The PDK used here is ASAP7 with modified .lib files: the timing, capacitance and power values were changed, while the .lef, .gds and wire RC files are unchanged. All results below are for the modified .lib, and differ from what the original PDK gives.

==> config.mk <==
export PLATFORM = asap7
export DESIGN_NAME = instr_mem
export DESIGN_NICKNAME = d
export VERILOG_FILES = /design/src/rtl/instr_mem.sv
export SDC_FILE = /design/constraint.sdc
export NUM_CORES = 2
export LEC_CHECK = 0
export BUFFER_PORTS_ARGS = -buffer_cell BUFx4_ASAP7_75t_R
export CAP_MARGIN = 20
export CORE_ASPECT_RATIO = 2
export CORE_UTILIZATION = 40
export CORNER = WC
export DETAILED_ROUTE_END_ITERATION = 12
export PLACE_DENSITY_LB_ADDON = 0.1
export SYNTH_ARGS = -nofsm -noshare
export SYNTH_HDL_FRONTEND = slang
export SYNTH_SLANG_ARGS = --single-unit
export WC_NLDM_LIB_FILES = /design/modified/asap7sc7p5t_AO_RVT_SS_nldm_211120.lib /design/modified/asap7sc7p5t_INVBUF_RVT_SS_nldm_220122.lib /design/modified/asap7sc7p5t_OA_RVT_SS_nldm_211120.lib /design/modified/asap7sc7p5t_SIMPLE_RVT_SS_nldm_211120.lib /design/modified/asap7sc7p5t_SEQ_RVT_SS_nldm_220123.lib
==> constraint.sdc <==
# times in ps, capacitances in fF
create_clock -name clk -period 19750 [get_ports clk]
set_input_delay 987.5 -clock clk [delete_from_list [all_inputs] [get_ports clk]]
set_output_delay 987.5 -clock clk [all_outputs]
set_load 1 [all_outputs]
==> src/rtl/instr_mem.sv <==
// Instruction memory: 32 x 32-bit RV32I words, combinational read with decoded register fields,
// synchronous write port, async reset to the built-in program. Option: INSTR_MEM_ALIGN_CHECK_EN.
module instr_mem #(
    parameter int unsigned ADDR_WIDTH = 7,
    parameter int unsigned DATA_WIDTH = 32
) (
    input  logic                  clk,
    input  logic                  rst,
    input  logic [ADDR_WIDTH-1:0] readAdrs,
    output logic [DATA_WIDTH-1:0] instr,
    output logic [4:0]            rd,
    output logic [4:0]            rs1,
    output logic [4:0]            rs2,
    input  logic                  wrEn,
    input  logic [ADDR_WIDTH-1:0] wrAdrs,
    input  logic [DATA_WIDTH-1:0] wrData
`ifdef INSTR_MEM_ALIGN_CHECK_EN
    ,
    output logic                  misaligned
`endif
);

    localparam int unsigned Depth = 2 ** (ADDR_WIDTH - 2);

    logic [DATA_WIDTH-1:0] mem [Depth];
    logic                  wr_ok;

    function automatic logic [DATA_WIDTH-1:0] default_word(input int unsigned idx);
        case (idx)
            0:       default_word = 32'h0050_0093;
            1:       default_word = 32'h00A0_0113;
            2:       default_word = 32'h0020_81B3;
            3:       default_word = 32'h4011_0233;
            4:       default_word = 32'h0041_A2A3;
            default: default_word = 32'h0000_0013;
        endcase
    endfunction

`ifdef INSTR_MEM_ALIGN_CHECK_EN
    assign misaligned = readAdrs[1] | readAdrs[0];
    assign wr_ok      = wrEn && (wrAdrs[1:0] == 2'b00);
`else
    logic unused_low_bits;
    assign unused_low_bits = ^{readAdrs[1:0], wrAdrs[1:0]};
    assign wr_ok           = wrEn;
`endif

    // Reset rewrites the whole array so written programs never survive a reset pulse.
    always_ff @(posedge clk or posedge rst) begin
        if (rst) begin
            for (int unsigned i = 0; i < Depth; i++) begin
                mem[i] <= default_word(i);
            end
        end else if (wr_ok) begin
            mem[wrAdrs[ADDR_WIDTH-1:2]] <= wrData;
        end
    end

    assign instr = mem[readAdrs[ADDR_WIDTH-1:2]];
    assign rd    = instr[11:7];
    assign rs1   = instr[19:15];
    assign rs2   = instr[24:20];

endmodule

==> asap7_excerpts/config.mk <==
# From asap7/config.mk (excerpt)
# A value set with ?= is a default, which the design's own settings replace.
export DONT_USE_CELLS          = *x1p*_ASAP7* *xp*_ASAP7*
export DONT_USE_CELLS          += SDF* ICG*
export IO_PLACER_H             ?= M4
export IO_PLACER_V             ?= M5
export PLACE_DENSITY ?= 0.60
export MIN_ROUTING_LAYER       ?= M2
export MIN_CLK_ROUTING_LAYER   ?= M4
export MAX_ROUTING_LAYER       ?= M7
==> asap7_excerpts/tech.lef <==
# From asap7/lef/asap7_tech_1x_201209.lef (excerpt)
LAYER M1
  TYPE ROUTING ;
  DIRECTION VERTICAL ;
  PITCH 0.036 ;
  WIDTH 0.018 ;
END M1
LAYER M2
  TYPE ROUTING ;
  DIRECTION HORIZONTAL ;
  WIDTH 0.018 ;
  PITCH 0.045 0.036 ;
END M2
LAYER M3
  TYPE ROUTING ;
  DIRECTION VERTICAL ;
  PITCH 0.036 ;
  WIDTH 0.018 ;
END M3
LAYER M4
  TYPE ROUTING ;
  DIRECTION HORIZONTAL ;
  PITCH 0.048 ;
  WIDTH 0.024 ;
END M4
LAYER M5
  TYPE ROUTING ;
  DIRECTION VERTICAL ;
  PITCH 0.048 ;
  WIDTH 0.024 ;
END M5
LAYER M6
  TYPE ROUTING ;
  DIRECTION HORIZONTAL ;
  PITCH 0.064 ;
  WIDTH 0.032 ;
END M6
LAYER M7
  TYPE ROUTING ;
  DIRECTION VERTICAL ;
  PITCH 0.064 ;
  WIDTH 0.032 ;
  TYPE ROUTING ;
  DIRECTION VERTICAL ;
END M7
# From asap7/lef/asap7sc7p5t_28_R_1x_220121a.lef (excerpt)
SITE asap7sc7p5t
  CLASS CORE ;
  SIZE 0.054 BY 0.270 ;
END asap7sc7p5t
==> asap7_excerpts/setRC.tcl <==
# From asap7/setRC.tcl (excerpt)
# kohm/um and fF/um, for estimates until the routed wires are extracted.
set_layer_rc -layer M2 -resistance 4.62311E-02 -capacitance 1.84542E-01
set_layer_rc -layer M3 -resistance 3.63251E-02 -capacitance 1.53955E-01
set_layer_rc -layer M4 -resistance 2.03083E-02 -capacitance 1.89434E-01
set_layer_rc -layer M5 -resistance 1.93005E-02 -capacitance 1.71593E-01
set_layer_rc -layer M6 -resistance 1.18619E-02 -capacitance 1.76146E-01
set_layer_rc -layer M7 -resistance 1.25311E-02 -capacitance 1.47030E-01
set_wire_rc -signal -resistance 3.23151E-02 -capacitance 1.73323E-01
set_wire_rc -clock -resistance 5.13971E-02 -capacitance 1.44549E-01
==> asap7_excerpts/modified/cells.lib <==
/* Modified .lib (not the original ASAP7 values) */
/* An excerpt, not the whole library; the values are the modified ones that the flow read. It holds,
   for a selection of cell families, the type with the most total area after synthesis. Some cells
   of the worst setup path after layout are included. Some of that path's arcs have their delay
   table, with only the index points near the path's slews and loads. Of an arc's conditions, only
   those that set its delay on the path are kept. The other tables are samples, cut to their first
   index points. Units and nominal conditions, the same in each file, are given once. Other cells,
   attributes and tables are omitted. */
/* /design/modified/asap7sc7p5t_AO_RVT_SS_nldm_211120.lib (modified) */
library (asap7sc7p5t_AO_RVT_SS_nldm_211120) {
  delay_model : table_lookup;
  capacitive_load_unit (1,ff);
  leakage_power_unit : "1pW";
  time_unit : "1ps";
  voltage_unit : "1V";
  nom_voltage : 0.63;
  lu_table_template (delay_template_7x7_x1) {
    variable_1 : input_net_transition;
    variable_2 : total_output_net_capacitance;
  }
  cell (AO21x1_ASAP7_75t_R) {
    area : 0.08748;
    leakage_power () {
      value : 2792.25;
    }
    pin (Y) {
      direction : output;
      function : "(A1 * A2) + (B)";
    }
    pin (A1) {
      direction : input;
      capacitance : 0.452765;
    }
    pin (A2) {
      direction : input;
      capacitance : 0.464862;
    }
    pin (B) {
      direction : input;
      capacitance : 0.465644;
    }
  }
  cell (AO221x1_ASAP7_75t_R) {
    area : 0.1458;
    pin (Y) {
      direction : output;
      function : "(A1 * A2) + (B1 * B2) + (C)";
      timing () {
        related_pin : "A2";
        timing_sense : positive_unate;
        timing_type : combinational;
        when : "(A1 * B1 * !B2 * !C)";
        cell_fall (delay_template_7x7_x1) {
          index_1 ("20, 40, 80");
          index_2 ("2.88, 5.76, 11.52");
          values ( \
            "73.9992, 92.3548, 126.197", \
            "78.5415, 96.9093, 130.79", \
            "86.1957, 104.63, 138.582" \
          );
        }
      }
    }
    pin (A1) {
      direction : input;
      capacitance : 0.384696;
    }
    pin (A2) {
      direction : input;
      capacitance : 0.356108;
    }
    pin (B1) {
      direction : input;
      capacitance : 0.425617;
    }
    pin (B2) {
      direction : input;
      capacitance : 0.396934;
    }
    pin (C) {
      direction : input;
      capacitance : 0.394148;
    }
  }
}
/* /design/modified/asap7sc7p5t_INVBUF_RVT_SS_nldm_220122.lib (modified) */
library (asap7sc7p5t_INVBUF_RVT_SS_nldm_211120) {
  lu_table_template (delay_template_7x7_x1) {
    variable_1 : input_net_transition;
    variable_2 : total_output_net_capacitance;
  }
  cell (BUFx12_ASAP7_75t_R) {
    area : 0.23328;
    pin (Y) {
      direction : output;
      function : "A";
      timing () {
        related_pin : "A";
        timing_sense : positive_unate;
        timing_type : combinational;
        cell_rise (delay_template_7x7_x1) {
          index_1 ("5, 10, 20");
          index_2 ("46.08, 92.16, 184.32");
          values ( \
            "77.1669, 113.248, 184.639", \
            "79.6362, 115.719, 187.081", \
            "84.7262, 120.853, 192.206" \
          );
        }
      }
    }
    pin (A) {
      direction : input;
      capacitance : 1.07616;
    }
  }
  cell (BUFx2_ASAP7_75t_R) {
    area : 0.0729;
    leakage_power () {
      value : 4582.74;
    }
    pin (Y) {
      direction : output;
      function : "A";
    }
    pin (A) {
      direction : input;
      capacitance : 0.48624;
    }
  }
  cell (BUFx4_ASAP7_75t_R) {
    area : 0.10206;
    pin (Y) {
      direction : output;
      function : "A";
      timing () {
        related_pin : "A";
        timing_sense : positive_unate;
        timing_type : combinational;
        cell_fall (delay_template_7x7_x1) {
          index_1 ("40, 80");
          index_2 ("2.88, 5.76, 11.52");
          values ( \
            "73.2413, 80.9425, 93.5277", \
            "92.6995, 100.538, 113.122" \
          );
        }
      }
    }
    pin (A) {
      direction : input;
      capacitance : 0.49093;
    }
  }
  cell (BUFx6f_ASAP7_75t_R) {
    area : 0.1458;
    pin (Y) {
      direction : output;
      function : "A";
      timing () {
        related_pin : "A";
        timing_sense : positive_unate;
        timing_type : combinational;
        cell_rise (delay_template_7x7_x1) {
          index_1 ("80, 160, 320");
          index_2 ("23.04, 46.08, 92.16");
          values ( \
            "91.6852, 126.711, 196.176", \
            "110.804, 145.758, 215.17", \
            "137.064, 171.735, 241.056" \
          );
        }
      }
    }
    pin (A) {
      direction : input;
      capacitance : 1.07447;
    }
  }
  cell (INVx1_ASAP7_75t_R) {
    area : 0.04374;
    leakage_power () {
      value : 1350.67;
    }
    pin (Y) {
      direction : output;
      function : "!A";
      timing () {
        related_pin : "A";
        timing_sense : negative_unate;
        timing_type : combinational;
        cell_rise (delay_template_7x7_x1) {
          index_1 ("5, 10, 20");
          index_2 ("0.72, 1.44, 2.88");
          values ( \
            "13.1156, 19.3028, 31.5199", \
            "15.4513, 21.6811, 33.9123", \
            "20.0772, 26.438, 38.6966" \
          );
        }
      }
    }
    pin (A) {
      direction : input;
      capacitance : 0.584554;
    }
  }
}
/* /design/modified/asap7sc7p5t_OA_RVT_SS_nldm_211120.lib (modified) */
library (asap7sc7p5t_OA_RVT_SS_nldm_211120) {
  lu_table_template (delay_template_7x7_x1) {
    variable_1 : input_net_transition;
    variable_2 : total_output_net_capacitance;
  }
  power_lut_template (power_template_7x7_x1) {
    variable_1 : input_transition_time;
    variable_2 : total_output_net_capacitance;
  }
  cell (OA211x2_ASAP7_75t_R) {
    area : 0.11664;
    pin (Y) {
      direction : output;
      function : "(A1 * B * C) + (A2 * B * C)";
      timing () {
        related_pin : "C";
        timing_sense : positive_unate;
        timing_type : combinational;
        when : "(A1 * A2 * B)";
        cell_fall (delay_template_7x7_x1) {
          index_1 ("40, 80");
          index_2 ("1.44, 2.88");
          values ( \
            "104.902, 114.6", \
            "128.24, 137.816" \
          );
        }
      }
    }
    pin (A1) {
      direction : input;
      capacitance : 0.511345;
    }
    pin (A2) {
      direction : input;
      capacitance : 0.543985;
    }
    pin (B) {
      direction : input;
      capacitance : 0.412384;
    }
    pin (C) {
      direction : input;
      capacitance : 0.423926;
    }
  }
  cell (OA21x2_ASAP7_75t_R) {
    area : 0.10206;
    leakage_power () {
      value : 5116.14;
    }
    pin (Y) {
      direction : output;
      function : "(A1 * B) + (A2 * B)";
      internal_power () {
        related_pin : "B";
        when : "(!A1 * A2)";
        rise_power (power_template_7x7_x1) {
          index_1 ("5, 10, 20");
          index_2 ("1.44, 2.88");
          values ( \
            "0.150043, 0.156634", \
            "0.147944, 0.154303", \
            "0.144398, 0.150156" \
          );
        }
      }
    }
    pin (A1) {
      direction : input;
      capacitance : 0.579696;
    }
    pin (A2) {
      direction : input;
      capacitance : 0.613504;
    }
    pin (B) {
      direction : input;
      capacitance : 0.600717;
    }
  }
}
/* /design/modified/asap7sc7p5t_SIMPLE_RVT_SS_nldm_211120.lib (modified) */
library (asap7sc7p5t_SIMPLE_RVT_SS_nldm_211120) {
  lu_table_template (delay_template_7x7_x1) {
    variable_1 : input_net_transition;
    variable_2 : total_output_net_capacitance;
  }
  power_lut_template (power_template_7x7_x1) {
    variable_1 : input_transition_time;
    variable_2 : total_output_net_capacitance;
  }
  cell (AND3x1_ASAP7_75t_R) {
    area : 0.08748;
    leakage_power () {
      value : 2080.76;
    }
    pin (Y) {
      direction : output;
      function : "(A * B * C)";
      timing () {
        related_pin : "A";
        timing_sense : positive_unate;
        timing_type : combinational;
        cell_rise (delay_template_7x7_x1) {
          index_1 ("5, 10");
          index_2 ("0.72, 1.44, 2.88");
          values ( \
            "36.5702, 43.2228, 54.7642", \
            "37.9506, 44.564, 56.1384" \
          );
        }
      }
    }
    pin (A) {
      direction : input;
      capacitance : 0.504775;
    }
    pin (B) {
      direction : input;
      capacitance : 0.470242;
    }
    pin (C) {
      direction : input;
      capacitance : 0.469516;
    }
  }
  cell (NAND2x1_ASAP7_75t_R) {
    area : 0.08748;
    leakage_power () {
      value : 2264.18;
    }
    pin (Y) {
      direction : output;
      function : "(!A) + (!B)";
      timing () {
        related_pin : "B";
        timing_sense : negative_unate;
        timing_type : combinational;
        cell_fall (delay_template_7x7_x1) {
          index_1 ("80, 160, 320");
          index_2 ("0.72, 1.44, 2.88");
          values ( \
            "41.055, 53.6334, 73.5941", \
            "51.6387, 69.2179, 96.6314", \
            "63.063, 87.0293, 125.142" \
          );
        }
      }
      internal_power () {
        related_pin : "B";
        rise_power (power_template_7x7_x1) {
          index_1 ("5, 10, 20");
          index_2 ("0.72, 1.44, 2.88");
          values ( \
            "0.167221, 0.172451, 0.176256", \
            "0.160353, 0.166902, 0.171438", \
            "0.15502, 0.158553, 0.165165" \
          );
        }
      }
    }
    pin (A) {
      direction : input;
      capacitance : 0.758417;
    }
    pin (B) {
      direction : input;
      capacitance : 0.758044;
    }
  }
  cell (NOR2x1_ASAP7_75t_R) {
    area : 0.08748;
    leakage_power () {
      value : 3313.7;
    }
    pin (Y) {
      direction : output;
      function : "(!A * !B)";
      timing () {
        related_pin : "A";
        timing_sense : negative_unate;
        timing_type : combinational;
        cell_rise (delay_template_7x7_x1) {
          index_1 ("5, 10");
          index_2 ("0.72, 1.44, 2.88");
          values ( \
            "17.0125, 22.6857, 33.9081", \
            "19.0037, 24.7189, 35.9874" \
          );
        }
      }
    }
    pin (A) {
      direction : input;
      capacitance : 0.789772;
    }
    pin (B) {
      direction : input;
      capacitance : 0.802749;
    }
  }
  cell (OR3x1_ASAP7_75t_R) {
    area : 0.08748;
    leakage_power () {
      value : 2619.79;
    }
    pin (Y) {
      direction : output;
      function : "(A) + (B) + (C)";
    }
    pin (A) {
      direction : input;
      capacitance : 0.42836;
    }
    pin (B) {
      direction : input;
      capacitance : 0.398504;
    }
    pin (C) {
      direction : input;
      capacitance : 0.398911;
    }
  }
  cell (OR4x1_ASAP7_75t_R) {
    area : 0.10206;
    pin (Y) {
      direction : output;
      function : "(A) + (B) + (C) + (D)";
      timing () {
        related_pin : "C";
        timing_sense : positive_unate;
        timing_type : combinational;
        cell_fall (delay_template_7x7_x1) {
          index_1 ("20, 40, 80");
          index_2 ("1.44, 2.88");
          values ( \
            "78.6592, 90.8784", \
            "82.8364, 95.0701", \
            "90.7137, 103.017" \
          );
        }
      }
    }
    pin (A) {
      direction : input;
      capacitance : 0.432111;
    }
    pin (B) {
      direction : input;
      capacitance : 0.397706;
    }
    pin (C) {
      direction : input;
      capacitance : 0.394565;
    }
    pin (D) {
      direction : input;
      capacitance : 0.409458;
    }
  }
  cell (TIEHIx1_ASAP7_75t_R) {
    area : 0.04374;
    leakage_power () {
      value : 1.8282;
    }
    pin (H) {
      direction : output;
      function : "1";
    }
  }
}
/* /design/modified/asap7sc7p5t_SEQ_RVT_SS_nldm_220123.lib (modified) */
library (asap7sc7p5t_SEQ_RVT_SS_nldm_220123) {
  lu_table_template (delay_template_7x7) {
    variable_1 : input_net_transition;
    variable_2 : total_output_net_capacitance;
  }
  power_lut_template (passive_power_template_7x1) {
    variable_1 : input_transition_time;
  }
  cell (DFFASRHQNx1_ASAP7_75t_R) {
    area : 0.37908;
    leakage_power () {
      value : 7448.17;
    }
    pin (QN) {
      direction : output;
      function : "IQN";
      timing () {
        related_pin : "CLK";
        timing_sense : non_unate;
        timing_type : rising_edge;
        cell_rise (delay_template_7x7) {
          index_1 ("5, 10");
          index_2 ("0.72, 1.44, 2.88");
          values ( \
            "80.6899, 89.3898, 103.816", \
            "82.6608, 91.3765, 105.799" \
          );
        }
      }
    }
    pin (CLK) {
      direction : input;
      capacitance : 0.342846;
      internal_power () {
        when : "(!D * !RESETN * !SETN * !QN)";
        rise_power (passive_power_template_7x1) {
          index_1 ("5, 10");
          values ( \
            "0.201655, 0.200161" \
          );
        }
      }
    }
    pin (D) {
      direction : input;
      capacitance : 0.416971;
    }
    pin (RESETN) {
      direction : input;
      capacitance : 0.55618;
    }
    pin (SETN) {
      direction : input;
      capacitance : 0.810864;
    }
    ff (IQN,IQNN) {
      clear : "!SETN";
      clocked_on : "CLK";
      next_state : "!D";
      preset : "!RESETN";
    }
  }
}
(results with the modified .lib)
# Yosys cells after proc, flatten, opt, wreduce, memory -nomap -nowiden
# Cells that the tools add are included.
# Widths: inputs -> output; s select.
dict set report totals {
  inputBits 49
  regBits 1024
  output_inout_bits 47
  elab_cells 44
}
dict set report op_classes {
  reduce_logical 1
  bitwise 2
  n_lt_le_gt_ge 3
  muxes 6
}
# operator count
set op_table {}
lappend op_table {{$bwmux 1024} 1}
lappend op_table {{$bmux 32 s5} 1}
lappend op_table {{$demux 32 s5} 1}
lappend op_table {{$mux 32} 3}
lappend op_table {{$ge 6x6->1 const B} 2}
lappend op_table {{$not 5->6} 2}
lappend op_table {{$lt 6x1->1 const B} 1}
lappend op_table {{$logic_and 1x1->1} 1}

# Logic depth before layout (Yosys ltp)
dict set report depth {
  ltp_word 6
  mapped_depth 10
  ltp_nobuf 5
}

# Least setup slack after synthesis
# OpenSTA, ideal clock, no wires.
dict set report synth_timing {
  kind {input port to output port}
  from {in readAdrs[3]}
  to {out rd[0]}
  required_time_ps 18762.5
  path_slack_ps 17243.6
  n_path_buf 5
  stages 10
  t_arrival_ps 1518.9
  cell_sequence {BUFx6f -> BUFx12f -> BUFx12f -> NAND2x2 -> OA211x2 -> OR3x1 -> AO33x2 -> AO221x1 -> BUFx3 -> BUFx2}
}
dict set report synth_via {
  elab_chain_cells 4
}
# item line_no
set synth_lines {}
lappend synth_lines {{start: declaration} 9} ;# input logic [ADDR_WIDTH-1:0] readAdrs,
lappend synth_lines {{$not 5->6 (not written as such)} 59} ;# assign instr = mem[readAdrs[ADDR_WIDTH-1:2]];
lappend synth_lines {{$bmux 32 s5} 59}
lappend synth_lines {{$mux 32 (not written as such) (2 in a row)} 59}
lappend synth_lines {{end: declaration} 11} ;# output logic [4:0] rd,
# No other way between the ends. The select of a mux whose other input is x is not followed.

# Worst setup path after layout
dict set report layout_timing {
  from {in readAdrs[3]}
  to {out instr[2]}
}
dict set report layout_via {
  elab_chain_cells 4
}
# item line_no
set layout_lines {}
lappend layout_lines {{$not 5->6 (not written as such)} 59}
lappend layout_lines {{$bmux 32 s5} 59}
lappend layout_lines {{$mux 32 (not written as such) (2 in a row)} 59}
lappend layout_lines {{end: declaration} 10} ;# output logic [DATA_WIDTH-1:0] instr,
# No other way between the ends. The select of a mux whose other input is x is not followed.

# Use of the excerpt's cells after synthesis
# cell_type count total_area_um2
set synth_cell_usage {}
lappend synth_cell_usage {DFFASRHQNx1 1024 388.178}
lappend synth_cell_usage {NAND2x1 1207 105.588}
lappend synth_cell_usage {OA21x2 1024 104.509}
lappend synth_cell_usage {OA211x2 512 59.720}
lappend synth_cell_usage {BUFx2 496 36.158}
lappend synth_cell_usage {AO21x1 320 27.994}
lappend synth_cell_usage {INVx1 522 22.832}
lappend synth_cell_usage {OR3x1 134 11.722}
lappend synth_cell_usage {OR4x1 68 6.940}
lappend synth_cell_usage {AO221x1 32 4.666}
lappend synth_cell_usage {AND3x1 9 0.787}
lappend synth_cell_usage {BUFx6f 3 0.437}
lappend synth_cell_usage {NOR2x1 3 0.262}
lappend synth_cell_usage {TIEHIx1 1 0.044}
lappend synth_cell_usage {{types not in the excerpt (7)} 163 23.620}
lappend synth_cell_usage {{all cells} 5518 793.458}

# Slew, load and delay along the final worst setup path
# Extracted parasitics: loads include the wires, and delays are computed at the effective capacitance, not at the whole load.
dict set report layout_path_start {
  kind {input port to output port}
  input_arrival_ps 987.5
}
# cell_type pins edges input_wire_delay_ps in_slew_ps load_cap_fF arc_delay_ps t_out_ps
set layout_path_arcs {}
lappend layout_path_arcs {BUFx12 {A -> Y} {rise -> rise} 0.1 0.2 48.84 68.9 1056.5}
lappend layout_path_arcs {BUFx6f {A -> Y} {rise -> rise} 2.9 108.1 42.44 120.5 1179.8}
lappend layout_path_arcs {BUFx6f {A -> Y} {rise -> rise} 17.5 172.4 46.61 139.3 1336.6}
lappend layout_path_arcs {BUFx6f {A -> Y} {rise -> rise} 9.9 184.0 44.13 140.7 1487.2}
lappend layout_path_arcs {BUFx6f {A -> Y} {rise -> rise} 1.3 171.7 41.59 136.2 1624.7}
lappend layout_path_arcs {BUFx3 {A -> Y} {rise -> rise} 15.0 165.8 23.76 146.4 1786.1}
lappend layout_path_arcs {NAND2x1 {B -> Y} {rise -> fall} 10.8 181.9 0.50 47.6 1844.5}
lappend layout_path_arcs {OA211x2 {C -> Y} {fall -> fall} 0.0 68.2 0.82 117.2 1961.8}
lappend layout_path_arcs {OR4x1 {C -> Y} {fall -> fall} 0.1 35.6 2.67 91.9 2053.9}
lappend layout_path_arcs {AO221x1 {A2 -> Y} {fall -> fall} 1.0 52.5 4.69 91.2 2146.1}
lappend layout_path_arcs {BUFx4 {A -> Y} {fall -> fall} 2.9 75.2 1.34 86.2 2235.2}
dict set report layout_path_end {
  t_arrival_ps 2235.3
  required_time_ps 18762.5
  path_slack_ps 16527.2
}

(results with the modified .lib)
==> impl_metrics.toml <==
[yosys]
synth_xor_xnor_area_share = 0
synth_cell_types = 21
synth-simple-area-share = 0.1647
yosys_warnings = 1
avgSynthCellArea_um2 = 0.1438
synth_seq_cells = 1024
synth-adder-area-share = 0
synth_comb_area_leader = "compound AO/OA/AOI/OAI gates"
yosysSeqAreaShare = 0.4892
mappedNetlistArea_um2 = 793.5
syn_inst = 5518
synth-compound-area-share = 0.2540

[die]
fp.dieH_um = 64.99
initial_utilization = 0.4030
ios = 96
die_area_um2 = 2177
die_x_um = 33.49
core-area_um2 = 1969
row_count = 232

[clock_network]
insertion_delay_ps = 182
cts-root-buf = "BUFx16f"
h-tree-depth = 2
cts_made_buffers = 51
cts.clk_slew.worst_paths_ps = 30
cts_tree = "built"
postCtsSetupBuffers = 0
cts_resized = 0
cts_buffer_depth = 3
cts.sinks = 1024
cts_hold_buf = 0

[sta]
fmax_ghz = 0.3103
skew_ps = 0
tightest_slew_ps = 300.2
finalSetupViolations = 0
post-route-period-util = 0.1632
finalSetupTns_ps = 0
period_needed_ps = 3223
rsz0062_at_grt = "false"
hold_viol = 0
slew_viol_final = 0
whs_ps = 140.2
max_slew_margin = 0.06177

[global_route]
grt.m4_usage = 0.01457
grt_pass1_vias = 47900
gr-total-overflow = 0
grt_usage = 0.1161
grtUsagem3 = 0.2706
use_m2 = 0.2603
grt.busiest_layer = "M3"
grt_max_degree = 69
grt_pass1_wl_um = 31010

[worst_hold_path]
min_from = "mem[463]"
hold_path.class = "register to register"
min_to = "mem[463]"
whs_path_depth = 2

[critical_path]
cp-start-kind = "input pin"
worst_setup_path_end_kind = "primary output"
critPathArrivalTime_ps = 2235
r2r_cells = 2
worst-r2r-setup-slack_ps = 19469
crit_path_cell_trace = "BUFx12 -> BUFx6f -> BUFx6f -> BUFx6f -> BUFx6f -> BUFx3 -> NAND2x1 -> OA211x2 -> OR4x1 -> AO221x1 -> BUFx4"
slowest_delay_ps = 146
r2r_start = "mem[148]"
worstPathRequired_ps = 18763
cp_slowest_cell = "BUFx3"
worst-path-max-fanout = 53
crit_top_cell = "BUFx6f"
reg2reg_to = "mem[148]"
critical_path_class = "input pin to primary output"

[place]
gp_congestion = 0.5590
hpwl_um = 12440
port_buffers = 91

[final_layout]
largest_register_ffs = 1024
largest-register = "mem"
drive_gt1_frac = 0.3095
reg.largest.list = "mem x1024"
final_cell_mix = "NAND2x1, OA21x2, DFFASRHQNx1, TIEHIx1, INVx1"
antennaDiodeCount = 0
final_common_cell = "NAND2x1"
fillerInstances = 9764
multiInputGateArea_um2 = 332.2
syn2layout_area_growth_pct = 8.258
seq_area_um2 = 388.2
nets = 6293

[route]
num_vias = 55200
drcViolationCount = 0
drtPass1Iterations = 4
wire_per_inst_um = 3.153
postRouteAntennaNets = 0
wl_um = 21650
vias_per_cell = 8.039
drtIter0Drc = 1463

[power]
cellPowerDensity_nw_per_um2 = 182.1
ir_drop_mv = 0.08285
p_leak_nw = 15700

[outcome]
status = "finished clean"

[run]
cap_violations = 0
==> critical path: cells and delay by family <==
family	cells	cell delay, ps
buffers and inverters	7	838
AOI/OAI and AO/OA	2	208
and+or+nand+nor	2	140
==> routing by layer <==
metal | up-vias | wire length, µm
M3 | 2866 | 12020
M4 | 162 | 1599
M1 | 18780 | -
M2 | 33380 | 7733
M6 | 0 | 20
M7 | - | 0
M5 | 8 | 277
==> where the power goes <==
group	leakage (nW)	total [mW]	internal, mW	switching (mW)
Combinational	9080	0.0460	0.0223	0.0147
Sequential	5160	0.0655	0.0549	0.00541
Clock	1470	0.0449	0.0285	0.0150
Total	15700	0.156	0.106	0.0351
==> synth_stat cells <==
master | instances | share of area
NAND2x1 | 1207 | 0.13
DFFASRHQNx1 | 1024 | 0.49
OA21x2 | 1024 | 0.13
INVx1 | 522 | 0.029
OA211x2 | 512 | 0.075
BUFx2 | 496 | 0.046
AO21x1 | 320 | 0.035
OR3x1 | 134 | 0.015
OR4x1 | 68 | 0.0087
BUFx3 | 50 | 0.0055
AO221x1 | 32 | 0.0059
AO33x2 | 32 | 0.0059
BUFx12f | 32 | 0.011
NAND2x2 | 29 | 0.0053
AND3x1 | 9 | 0.00099
OR2x2 | 8 | 0.00088
BUFx4f | 7 | 0.0010
AND2x2 | 5 | 0.00055
BUFx6f | 3 | 0.00055
NOR2x1 | 3 | 0.00033
TIEHIx1 | 1 | 0.000055
==> per-stage QoR <==
stage                     setup slack, ps  instance area, µm²  std cells  power [mW]    util
after global routing                16479               859.0       6866      0.1607  0.4363
after global placement              16535               831.1       6772      0.1120  0.4222
after floorplan                     11849               838.2       6541      0.1132       -
after detailed placement            16532               831.1       6772      0.1122  0.4222
after CTS                           16532               859.0       6866      0.1568  0.4363
final                               16527               859.0       6866      0.1564  0.4363
==> cell families after synthesis <==
logic type / after synthesis
AO/OA/AOI/OAI: 1920
AND/OR/NAND/NOR: 1463
buffers and inverters: 1110
flip-flops: 1024
other: 1
==> area by class of cell <==
| type | instances | share of cell area |
|---|---|---|
| sequential | 1024 | 0.4519 |
| multi-input combinational | 3383 | 0.3868 |
| tie | 1024 | 0.05214 |
| clock buffer | 85 | 0.03172 |
| timing repair buffer | 238 | 0.03033 |
| inverter | 522 | 0.02673 |
| tap | 581 | 0.01972 |
| clock inverter | 9 | 0.0006789 |
==> worst max path at each step <==
stage / start / to / slack, ps / depth (start not counted)
2_1_floorplan: rst / mem[0] / 11849 / 1
3_3_place_gp: readAdrs[3] / instr[2] / 16535 / 11
3_5_place_dp: readAdrs[3] / instr[2] / 16532 / 11
4_1_cts: readAdrs[3] / instr[2] / 16532 / 11
5_1_grt: readAdrs[3] / instr[2] / 16479 / 11
6_report: readAdrs[3] / instr[2] / 16527 / 11
(Power assumes the default switching activity.)
